===== src/rtl/grid_readback_if.sv =====
// Memory-side bus of grid_readback: grid RAM read port, edge ROMs and the
// shared-address position RAM pair.
interface grid_readback_if;
    logic               grid_re;
    logic        [31:0] grid_addr;
    logic signed [31:0] grid_dout;

    logic               ea_re;
    logic               eb_re;
    logic        [31:0] ea_addr;
    logic        [31:0] eb_addr;
    logic signed [31:0] ea_dout;
    logic signed [31:0] eb_dout;

    logic               pos_re;
    logic               pos_we;
    logic        [31:0] pos_addr;
    logic signed [31:0] pos_din_x;
    logic signed [31:0] pos_din_y;
    logic signed [31:0] pos_dout_x;
    logic signed [31:0] pos_dout_y;

    modport master (
        output grid_re, grid_addr, ea_re, eb_re, ea_addr, eb_addr,
               pos_re, pos_we, pos_addr, pos_din_x, pos_din_y,
        input  grid_dout, ea_dout, eb_dout, pos_dout_x, pos_dout_y
    );

    modport slave (
        input  grid_re, grid_addr, ea_re, eb_re, ea_addr, eb_addr,
               pos_re, pos_we, pos_addr, pos_din_x, pos_din_y,
        output grid_dout, ea_dout, eb_dout, pos_dout_x, pos_dout_y
    );
endinterface


===== src/rtl/grid_readback.sv =====
// Readback/check stage after placement: rebuilds node positions from the grid
// RAM, flags range/duplicate errors, then replays the edge list to compute an
// independent wirelength-style cost.
//
// state | meaning
// IDLE  | waiting for start
// CLR   | writing -1 to every position entry, clearing the seen bitmap
// SCAN  | issue grid read for cell c, or move to edge replay when c==N*N
// WG    | grid read latency
// CHK   | validate grid word, record position
// EDGE  | issue edge ROM reads for edge e, or finish when e==N_EDGE
// WE    | edge ROM latency
// PA    | latch endpoint b, issue position read for endpoint a
// WA    | position read latency (a)
// PB    | latch xa/ya, issue position read for endpoint b
// WB    | position read latency (b)
// ACC   | check both endpoints placed, accumulate cost
// DONE  | finished cleanly
// ERR   | finished with err_code
module grid_readback #(
    parameter int N      = 6,
    parameter int NODES  = 32,
    parameter int N_EDGE = 29
) (
    input  logic            clk_i,
    input  logic            reset_ni,
    input  logic            start_i,
    output logic            busy_o,
    output logic            done_o,
    output logic            error_o,
    output logic [1:0]      err_code_o,
    output logic [31:0]     cost_o,
    output logic [31:0]     placed_o,
    grid_readback_if.master mem
);

    localparam int CELLS = N * N;
    localparam int NW    = (NODES > 1) ? $clog2(NODES) : 1;
    localparam logic signed [31:0] NODES_S = NODES;
    localparam logic signed [31:0] EMPTY   = -32'sd1;

    typedef enum logic [3:0] {
        S_IDLE, S_CLR, S_SCAN, S_WG, S_CHK, S_EDGE, S_WE,
        S_PA, S_WA, S_PB, S_WB, S_ACC, S_DONE, S_ERR
    } state_t;

    state_t             state_q, state_d;
    logic        [31:0] clr_q, clr_d;
    logic        [31:0] c_q, c_d;
    logic        [31:0] row_q, row_d;
    logic        [31:0] col_q, col_d;
    logic        [31:0] e_q, e_d;
    logic signed [31:0] b_q, b_d;
    logic signed [31:0] xa_q, xa_d;
    logic signed [31:0] ya_q, ya_d;
    logic        [31:0] cost_q, cost_d;
    logic        [31:0] placed_q, placed_d;
    logic        [1:0]  err_code_q, err_code_d;
    logic [NODES-1:0]   seen_q, seen_d;
    logic               grid_re_q, grid_re_d;
    logic        [31:0] grid_addr_q, grid_addr_d;
    logic               edge_re_q, edge_re_d;
    logic        [31:0] edge_addr_q, edge_addr_d;
    logic               pos_re_q, pos_re_d;
    logic               pos_we_q, pos_we_d;
    logic        [31:0] pos_addr_q, pos_addr_d;
    logic signed [31:0] pos_din_x_q, pos_din_x_d;
    logic signed [31:0] pos_din_y_q, pos_din_y_d;

    logic signed [31:0] grid_d;
    logic               cell_empty, id_bad, id_dup, unplaced;
    logic [NW-1:0]      id_idx;
    logic signed [31:0] dx, dy, adx, ady;

    // Decode of the grid word and the endpoint distance terms used by CHK/ACC.
    always_comb begin
        grid_d     = mem.grid_dout;
        id_idx     = grid_d[NW-1:0];
        cell_empty = (grid_d == EMPTY);
        id_bad     = (grid_d < EMPTY) || (grid_d >= NODES_S);
        id_dup     = seen_q[id_idx];
        unplaced   = (xa_q == EMPTY) || (mem.pos_dout_x == EMPTY);
        dx         = xa_q - mem.pos_dout_x;
        dy         = ya_q - mem.pos_dout_y;
        adx        = dx[31] ? -dx : dx;
        ady        = dy[31] ? -dy : dy;
    end

    // State register.
    always_ff @(posedge clk_i) begin
        if (!reset_ni) state_q <= S_IDLE;
        else           state_q <= state_d;
    end

    // Next-state logic.
    always_comb begin
        state_d = state_q;
        unique case (state_q)
            S_IDLE, S_DONE, S_ERR: if (start_i) state_d = S_CLR;
            S_CLR:  if (clr_q == 32'(NODES - 1)) state_d = S_SCAN;
            S_SCAN: state_d = (c_q == 32'(CELLS)) ? S_EDGE : S_WG;
            S_WG:   state_d = S_CHK;
            S_CHK: begin
                if (cell_empty)  state_d = S_SCAN;
                else if (id_bad) state_d = S_ERR;
                else if (id_dup) state_d = S_ERR;
                else             state_d = S_SCAN;
            end
            S_EDGE: state_d = (e_q == 32'(N_EDGE)) ? S_DONE : S_WE;
            S_WE:   state_d = S_PA;
            S_PA:   state_d = S_WA;
            S_WA:   state_d = S_PB;
            S_PB:   state_d = S_WB;
            S_WB:   state_d = S_ACC;
            S_ACC:  state_d = unplaced ? S_ERR : S_EDGE;
            default: state_d = S_IDLE;
        endcase
    end

    // Datapath next values, memory strobes and status outputs.
    always_comb begin
        clr_d       = clr_q;
        c_d         = c_q;
        row_d       = row_q;
        col_d       = col_q;
        e_d         = e_q;
        b_d         = b_q;
        xa_d        = xa_q;
        ya_d        = ya_q;
        cost_d      = cost_q;
        placed_d    = placed_q;
        err_code_d  = err_code_q;
        seen_d      = seen_q;
        grid_re_d   = 1'b0;
        grid_addr_d = grid_addr_q;
        edge_re_d   = 1'b0;
        edge_addr_d = edge_addr_q;
        pos_re_d    = 1'b0;
        pos_we_d    = 1'b0;
        pos_addr_d  = pos_addr_q;
        pos_din_x_d = pos_din_x_q;
        pos_din_y_d = pos_din_y_q;

        busy_o  = !(state_q inside {S_IDLE, S_DONE, S_ERR});
        done_o  = (state_q == S_DONE) || (state_q == S_ERR);
        error_o = (state_q == S_ERR);

        unique case (state_q)
            S_IDLE, S_DONE, S_ERR: begin
                if (start_i) begin
                    cost_d     = '0;
                    placed_d   = '0;
                    err_code_d = 2'd0;
                    clr_d      = '0;
                end
            end
            S_CLR: begin
                pos_we_d    = 1'b1;
                pos_addr_d  = clr_q;
                pos_din_x_d = EMPTY;
                pos_din_y_d = EMPTY;
                clr_d       = clr_q + 32'd1;
                seen_d      = '0;
                c_d         = '0;
                row_d       = '0;
                col_d       = '0;
            end
            S_SCAN: begin
                if (c_q == 32'(CELLS)) begin
                    e_d = '0;
                end else begin
                    grid_re_d   = 1'b1;
                    grid_addr_d = c_q;
                end
            end
            S_CHK: begin
                if (!cell_empty && id_bad) begin
                    err_code_d = 2'd1;
                end else if (!cell_empty && id_dup) begin
                    err_code_d = 2'd2;
                end else begin
                    if (!cell_empty) begin
                        seen_d[id_idx] = 1'b1;
                        placed_d       = placed_q + 32'd1;
                        pos_we_d       = 1'b1;
                        pos_addr_d     = grid_d;
                        pos_din_x_d    = row_q;
                        pos_din_y_d    = col_q;
                    end
                    // Row/column track c so c/N and c%N need no divider.
                    c_d = c_q + 32'd1;
                    if (col_q == 32'(N - 1)) begin
                        col_d = '0;
                        row_d = row_q + 32'd1;
                    end else begin
                        col_d = col_q + 32'd1;
                    end
                end
            end
            S_EDGE: begin
                if (e_q != 32'(N_EDGE)) begin
                    edge_re_d   = 1'b1;
                    edge_addr_d = e_q;
                end
            end
            S_PA: begin
                b_d        = mem.eb_dout;
                pos_re_d   = 1'b1;
                pos_addr_d = mem.ea_dout;
            end
            S_PB: begin
                xa_d       = mem.pos_dout_x;
                ya_d       = mem.pos_dout_y;
                pos_re_d   = 1'b1;
                pos_addr_d = b_q;
            end
            S_ACC: begin
                if (unplaced) begin
                    err_code_d = 2'd3;
                end else begin
                    cost_d = cost_q + adx + ady - 32'd1;
                    e_d    = e_q + 32'd1;
                end
            end
            default: ;
        endcase
    end

    // Datapath and strobe registers.
    always_ff @(posedge clk_i) begin
        if (!reset_ni) begin
            clr_q       <= '0;
            c_q         <= '0;
            row_q       <= '0;
            col_q       <= '0;
            e_q         <= '0;
            b_q         <= '0;
            xa_q        <= '0;
            ya_q        <= '0;
            cost_q      <= '0;
            placed_q    <= '0;
            err_code_q  <= 2'd0;
            seen_q      <= '0;
            grid_re_q   <= 1'b0;
            grid_addr_q <= '0;
            edge_re_q   <= 1'b0;
            edge_addr_q <= '0;
            pos_re_q    <= 1'b0;
            pos_we_q    <= 1'b0;
            pos_addr_q  <= '0;
            pos_din_x_q <= '0;
            pos_din_y_q <= '0;
        end else begin
            clr_q       <= clr_d;
            c_q         <= c_d;
            row_q       <= row_d;
            col_q       <= col_d;
            e_q         <= e_d;
            b_q         <= b_d;
            xa_q        <= xa_d;
            ya_q        <= ya_d;
            cost_q      <= cost_d;
            placed_q    <= placed_d;
            err_code_q  <= err_code_d;
            seen_q      <= seen_d;
            grid_re_q   <= grid_re_d;
            grid_addr_q <= grid_addr_d;
            edge_re_q   <= edge_re_d;
            edge_addr_q <= edge_addr_d;
            pos_re_q    <= pos_re_d;
            pos_we_q    <= pos_we_d;
            pos_addr_q  <= pos_addr_d;
            pos_din_x_q <= pos_din_x_d;
            pos_din_y_q <= pos_din_y_d;
        end
    end

    assign err_code_o    = err_code_q;
    assign cost_o        = cost_q;
    assign placed_o      = placed_q;
    assign mem.grid_re   = grid_re_q;
    assign mem.grid_addr = grid_addr_q;
    assign mem.ea_re     = edge_re_q;
    assign mem.eb_re     = edge_re_q;
    assign mem.ea_addr   = edge_addr_q;
    assign mem.eb_addr   = edge_addr_q;
    assign mem.pos_re    = pos_re_q;
    assign mem.pos_we    = pos_we_q;
    assign mem.pos_addr  = pos_addr_q;
    assign mem.pos_din_x = pos_din_x_q;
    assign mem.pos_din_y = pos_din_y_q;

endmodule


===== src/flat_wrapper.sv =====
// flat-port wrapper written by rule: the top's interface ports become plain ports
module grid_readback_flat 
#(
    parameter int N      = 6,
    parameter int NODES  = 32,
    parameter int N_EDGE = 29
)
  (clk_i, reset_ni, start_i, busy_o, done_o, error_o, err_code_o, cost_o, placed_o, mem_grid_re, mem_grid_addr, mem_ea_re, mem_eb_re, mem_ea_addr, mem_eb_addr, mem_pos_re, mem_pos_we, mem_pos_addr, mem_pos_din_x, mem_pos_din_y, mem_grid_dout, mem_ea_dout, mem_eb_dout, mem_pos_dout_x, mem_pos_dout_y);
  grid_readback_if mem_i ();
  input  logic clk_i;
  input  logic reset_ni;
  input  logic start_i;
  output logic busy_o;
  output logic done_o;
  output logic error_o;
  output logic [1:0] err_code_o;
  output logic [31:0] cost_o;
  output logic [31:0] placed_o;
  output wire logic [$bits(mem_i.grid_re)-1:0] mem_grid_re;
  output wire logic [$bits(mem_i.grid_addr)-1:0] mem_grid_addr;
  output wire logic [$bits(mem_i.ea_re)-1:0] mem_ea_re;
  output wire logic [$bits(mem_i.eb_re)-1:0] mem_eb_re;
  output wire logic [$bits(mem_i.ea_addr)-1:0] mem_ea_addr;
  output wire logic [$bits(mem_i.eb_addr)-1:0] mem_eb_addr;
  output wire logic [$bits(mem_i.pos_re)-1:0] mem_pos_re;
  output wire logic [$bits(mem_i.pos_we)-1:0] mem_pos_we;
  output wire logic [$bits(mem_i.pos_addr)-1:0] mem_pos_addr;
  output wire logic [$bits(mem_i.pos_din_x)-1:0] mem_pos_din_x;
  output wire logic [$bits(mem_i.pos_din_y)-1:0] mem_pos_din_y;
  input wire logic [$bits(mem_i.grid_dout)-1:0] mem_grid_dout;
  input wire logic [$bits(mem_i.ea_dout)-1:0] mem_ea_dout;
  input wire logic [$bits(mem_i.eb_dout)-1:0] mem_eb_dout;
  input wire logic [$bits(mem_i.pos_dout_x)-1:0] mem_pos_dout_x;
  input wire logic [$bits(mem_i.pos_dout_y)-1:0] mem_pos_dout_y;
  assign mem_grid_re = mem_i.grid_re;
  assign mem_grid_addr = mem_i.grid_addr;
  assign mem_ea_re = mem_i.ea_re;
  assign mem_eb_re = mem_i.eb_re;
  assign mem_ea_addr = mem_i.ea_addr;
  assign mem_eb_addr = mem_i.eb_addr;
  assign mem_pos_re = mem_i.pos_re;
  assign mem_pos_we = mem_i.pos_we;
  assign mem_pos_addr = mem_i.pos_addr;
  assign mem_pos_din_x = mem_i.pos_din_x;
  assign mem_pos_din_y = mem_i.pos_din_y;
  assign mem_i.grid_dout = mem_grid_dout;
  assign mem_i.ea_dout = mem_ea_dout;
  assign mem_i.eb_dout = mem_eb_dout;
  assign mem_i.pos_dout_x = mem_pos_dout_x;
  assign mem_i.pos_dout_y = mem_pos_dout_y;
  grid_readback #(.N(N), .NODES(NODES), .N_EDGE(N_EDGE)) u_core (.clk_i(clk_i), .reset_ni(reset_ni), .start_i(start_i), .busy_o(busy_o), .done_o(done_o), .error_o(error_o), .err_code_o(err_code_o), .cost_o(cost_o), .placed_o(placed_o), .mem(mem_i));
endmodule

===== config.mk =====
export PLATFORM = asap7
export DESIGN_NAME = grid_readback_flat
export DESIGN_NICKNAME = d
export VERILOG_FILES = /design/src/rtl/grid_readback_if.sv /design/src/rtl/grid_readback.sv /design/src/flat_wrapper.sv
export SDC_FILE = /design/constraint.sdc
export NUM_CORES = 2
export LEC_CHECK = 0
export BUFFER_PORTS_ARGS = -buffer_cell BUFx2_ASAP7_75t_R
export CAP_MARGIN = 0
export CELL_PAD_IN_SITES_DETAIL_PLACEMENT = 1
export CELL_PAD_IN_SITES_GLOBAL_PLACEMENT = 1
export CORE_MARGIN = 1
export CORE_UTILIZATION = 40
export CORNER = TC
export CTS_BUF_LIST = BUFx4_ASAP7_75t_R BUFx8_ASAP7_75t_R
export CTS_CLUSTER_DIAMETER = 20
export DETAILED_ROUTE_END_ITERATION = 7
export PLACE_DENSITY = 0.8
export RECOVER_POWER = 50
export SYNTH_ARGS = -nofsm -noshare
export SYNTH_HDL_FRONTEND = slang
export SYNTH_SLANG_ARGS = --single-unit

===== constraint.sdc =====
# times in ps, capacitances in fF
create_clock -name clk_i -period 1160 [get_ports clk_i]
set_input_delay 232 -clock clk_i [delete_from_list [all_inputs] [get_ports clk_i]]
set_output_delay 232 -clock clk_i [all_outputs]
set_load 0.5 [all_outputs]

# ---- Yosys cells after proc, flatten, opt, wreduce, memory -nomap -nowiden
# Cells that the tools add are included.
dict set report word_totals {
  register_bits 522
  inputBits 163
  output_inout_bits 266
  wordCells 170
}
dict set report classes {
  n_addsub 13
  n_lt_le_gt_ge 4
  n_eq_ne 31
  n_mux 65
  n_bitwise 2
  n_reduce_logical 33
}
# op n
set ops {}
lappend ops {{two-way mux 32 bit} 29}
lappend ops {{one-hot mux 32 bit (2 select lines)} 10}
lappend ops {{adder 32 x 1 -> 32 bit, second input constant} 6}
lappend ops {{one-hot mux 32 bit (4 select lines)} 1}
lappend ops {{== test 32 x 1 -> 1 bit, second input constant} 3}
lappend ops {{adder 32 bit} 2}
lappend ops {{== test 32 x 5 -> 1 bit, second input constant} 2}
lappend ops {{negation 32 bit} 2}
lappend ops {{subtractor 32 bit} 2}
lappend ops {{one-hot mux 4 bit (12 select lines)} 1}
lappend ops {{== test 32 x 3 -> 1 bit, second input constant} 1}
lappend ops {{== test 32 x 6 -> 1 bit, second input constant} 1}
lappend ops {{greater-or-equal comparator 32 x 7 -> 1 bit, second input constant} 1}
lappend ops {{< comparator 32 x 1 -> 1 bit, second input constant} 1}
lappend ops {{inequality test 32 x 5 -> 1 bit, second input constant} 1}
lappend ops {{bitwise OR 32 bit} 1}
lappend ops {{subtractor 32 x 1 -> 32 bit, second input constant} 1}
lappend ops {{two-way mux 4 bit} 7}
lappend ops {{== test 4 bit, second input constant} 6}
lappend ops {{== test 4 x 3 -> 1 bit, second input constant} 4}
lappend ops {{AND reduction 4 bit} 4}
lappend ops {{AND reduction 2 bit} 6}
lappend ops {{inequality test 2 bit, second input constant} 5}
lappend ops {{nonzero test 2 bit} 5}
lappend ops {{other kinds (24)} 46}

# ---- Depth between registers and ports, before layout
dict set report depth {
  word_depth 9
  mapped_depth 31
  mapped_depth_nobuf 29
}

# ---- Worst setup path after synthesis
# OpenSTA, ideal clock, no wires.
dict set report synth_timing {
  path_type {input -> register}
  start {input port mem_pos_dout_y[7]}
  end {register u_core.cost_q[29], in the netlist u_core.cost_o[29]}
  arrival_time_ps 1193.6
  t_required_ps 1139.4
  slack_ps -54.2
  stages 31
  path_buffers 3
  path_cell_list {BUFx2 XOR2x2 AND2x2 NAND3x1 AO21x1 AND2x2 OA21x2 AND2x2 OA21x2 XOR2x2 BUFx2 BUFx2 AND2x2 XNOR2x2 XNOR2x2 FAx1 FAx1 INVx1 MAJx2 OA221x2 AO211x2 AO22x1 AND3x1 AO211x2 OA222x2 NOR2x1 AOI221x1 OA21x2 OA21x2 XNOR2x2 AO32x1}
}
dict set report synth_between {
  elab_chain_len 7
}
# element line_no
set synth_lines {}
lappend synth_lines {{start: declaration} flat_wrapper.sv:34} ;# input wire logic [$bits(mem_i.pos_dout_y)-1:0] mem_pos_dout_y;
lappend synth_lines {{subtractor 32 bit *} grid_readback.sv:84} ;# dy = ya_q - mem.pos_dout_y;
lappend synth_lines {{negation 32 bit} grid_readback.sv:86} ;# ady = dy[31] ? -dy : dy;
lappend synth_lines {{two-way mux 32 bit *} grid_readback.sv:86}
lappend synth_lines {{adder 32 bit *} grid_readback.sv:221} ;# cost_d = cost_q + adx + ady - 32'd1;
lappend synth_lines {{subtractor 32 x 1 -> 32 bit *} grid_readback.sv:221}
lappend synth_lines {{two-way mux 32 bit *} grid_readback.sv:218} ;# if (unplaced) begin
lappend synth_lines {{one-hot mux 32 bit (2 select lines) *} grid_readback.sv:148} ;# unique case (state_q)
lappend synth_lines {{end signal: assignment} grid_readback.sv:262} ;# cost_q <= cost_d;
lappend synth_lines {{end: declaration} grid_readback.sv:56} ;# logic [31:0] cost_q, cost_d;
# Mark *: on every way between the ends. The rest lies on a longest branch, timed or not. The select of a mux whose other input is x is not followed.
# A chain may end at the register's enable or synchronous reset.

# ---- Worst setup path after layout
dict set report layout_timing {
  start {input port mem_pos_dout_y[11]}
  end {register u_core.cost_q[29], in the netlist u_core.cost_o[29]}
}
# The elaborated chain is that of the path after synthesis.

==> results.md <==
* Status: complete, but fails checks
* Failing checks: slew limit
* CTS-repair resized insts at 0
* Setup WS post-layout at 73.77 ps
* Seq/Total Area, Yosys at 30.82%
* Routed Wire Length at 12.44 mm
* Data arrival, critical path at 1167 ps
* Routed vias/inst at 7.878
* Gr ovfl total at 0
* Chip Height at 37.14 um
* Place WS at -23.77 ps
* Shortest period the worst path allows at 1086 ps
* Complex-gate fraction of the synthesized area at 20.26%
* Post-synthesis adder-cell area fraction at 2.958%
* Flops & latches, synth at 522
* Crit path max fanout at 19
* Post-CTS setup buffer count at 0
* DRC at 0
* Vias in the first global route at 34310
* Worst-Margin Slew at 465.5 ps
* Pwr per Cell Area at 6858 nW/um^2
* Placed cells at 4547
* Area share of and/or/nand/nor cells after synthesis at 26.91%
* Max_cap viols at 0
* Cell variety after synth at 43
* Via count at 36810
* Total CTS buffers at 69
* Worst setup SP type: input port
* Setup CP Type: in -> reg
* Routed wire per std cell at 2.664 um
* # diodes at 0
* Hold-fix buffers, CTS at 0
* RSZ-0062 raised after global routing: no
* Final Setup Violations at 0
* CTS tree: done
* DP Area at 522.9 um^2
* Clock latency at the later pin of the worst-skew pair at 99 ps
* Hold Crit Class: reg -> reg
* Reg clk slew, reported paths at 16 ps
* GP Congestion at 0.5842
* Clock buffer depth at 3
* Die area at 1379 um^2
* Die Wd at 37.14 um
* Rel. slew slack at -45.46%
* Leakage at 504.1 nW
* Fin cells at 4672
* Largest family of logic cells by synthesized area: simple AND/OR/NAND/NOR gates
* Syn_area_per_cell at 0.1242 um^2
* Area share of xor/xnor cells in the synthesized design at 11.11%
* Fmax at 920.6 MHz
* Design Power at 3.718 mW
* Clock Sinks at 522
* Clock Skews at 8.747 ps
* Ratio of cells with drive above 1 in the final layout at 41.43%
* Final Max Tran Viols at 137
* Mapped Area at 493.9 um^2
* Fraction of registers with async set/reset at 0%
* CP Capture Type: register
* DP HPWL at 9.404 mm
* Worst Path Required at 1241 ps
* Final core utilization at 44.34%
* Syn Nets at 4173
* Ys flop type: DFFHQNx1
* Cell area after layout at 542.1 um^2
* Io pins at 429
* Period utilization at 93.64%
* Area Growth Syn to Fin at 9.750%
* IO Port Bufs at 428
* Setup tns final at 0 ps
* Min Hold Slack at 60.92 ps
* Htree depth at 3
* First-pass GRT wire length at 18.83 mm
* Total GRT Usage at 10.55%
* First-pass DRT Iterations at 4
* Pin count of the biggest net entering global routing at 147
* # nets final at 4492
* Antenna Nets Post-Route at 0
* Initial Utilization at 40.40%
* Synth Warn # at 1
* Post-synthesis cell count at 3977
* Core ar. at 1223 um^2
* Placement Rows at 129
* Worst VDD drop at 4.297 mV
* Final Hold Viols at 0
* Root buf cell: BUFx8
* Detailed Route Iter0 Violations at 747
[cells in the mapped netlist (44+ instances only)]
master / number / area share, %
OR5x1: 47 / 1.1
AND3x1: 216 / 3.8
XOR2x2: 140 / 4.5
AND2x2: 189 / 3.3
OA211x2: 255 / 6.0
OR4x1: 70 / 1.4
AO21x1: 164 / 2.9
AO221x1: 44 / 1.3
OAI21x1: 66 / 1.6
DFFHQNx1: 522 / 31
OR2x2: 123 / 2.2
NOR2x1: 124 / 2.2
NAND2x1: 385 / 6.8
OR3x1: 177 / 3.1
AND4x1: 64 / 1.3
AOI21x1: 57 / 1.3
INVx1: 474 / 4.2
OA21x2: 131 / 2.7
BUFx2: 244 / 3.6
MAJx2: 60 / 1.6
XNOR2x2: 201 / 6.5
[path summary, 6_finish.rpt]
| kind | start | endpoint | slack [ps] | cells after the start |
|---|---|---|---|---|
| hold reg to reg | u_core.row_q[15] | u_core.row_q[15] | 61 | 1 |
| setup reg to reg | u_core.xa_q[6] | u_core.cost_o[29] | 143 | 26 |
| setup / recovery | mem_pos_dout_y[11] | u_core.cost_o[29] | 74 | 28 |
| hold / removal | u_core.row_q[15] | u_core.row_q[15] | 61 | 1 |
[worst max-delay path: stages]
cell and delay, ps:
BUFx2 21, OR2x2 30, MAJx2 32, MAJx2 29
OA221x2 38, AND2x2 23, OA21x2 24, AND2x4 18
OA21x2 25, XOR2x2 34, BUFx3 34, AND2x2 27
XNOR2x2 37, XNOR2x2 32, FAx1 120, OA211x2 82
AO21x1 27, AO211x2 27, AO22x2 29, AND3x4 27
AO211x2 25, OA222x2 35, NOR2x2 15, AOI221x1 25
OA21x2 34, OA21x2 25, XNOR2x2 28, AO32x1 23
[layer usage]
layer	routed length, um	part of all wire, %	vias up	track usage [%]
M7	0	0	-	0
M6	0	0	0	0
M5	404	3.2	0	2.623
M4	1047	8.4	388	2.776
M3	6146	49	1695	21.71
M2	4846	39	20500	24.14
M1	-	-	14220	-
[logic make-up after synthesis]
group | count (synthesis)
AOI/OAI and AO/OA | 844
xor gates and xnor gates | 342
adders and majority gates | 93
buffers and inverters | 725
DFF | 522
and+or+nand+nor | 1451
[area by class of cell]
type                    instances  area, um^2
fillers                      7827       680.4
multi-input cells            2730       302.9
flip-flops and latches        522       152.2
repair buffers                499       37.37
inverters                     474       20.76
clock buffers                 109       17.32
well taps                     323       9.419
clock inverters                15       2.070
[placed cells by master (no fill, tap or decap), types with 123 or more instances in the layout]
master,synthesis,routed
AND2x2,189,187
AND3x1,216,214
AO21x1,164,162
BUFx2,244,439
DFFHQNx1,522,521
INVx1,474,473
NAND2x1,385,385
NOR2x1,124,123
OA211x2,255,255
OA21x2,131,131
OR2x2,123,123
OR3x1,177,177
XNOR2x2,201,201
XOR2x2,140,140
[report_power, final]
part	internal (mW)	leakage, nW	switching, mW
clock network	0.289	24.6	0.211
logic	1.34	364	1.16
registers	0.659	115	0.0553
No activity file was read; power rests on OpenSTA's default activity.
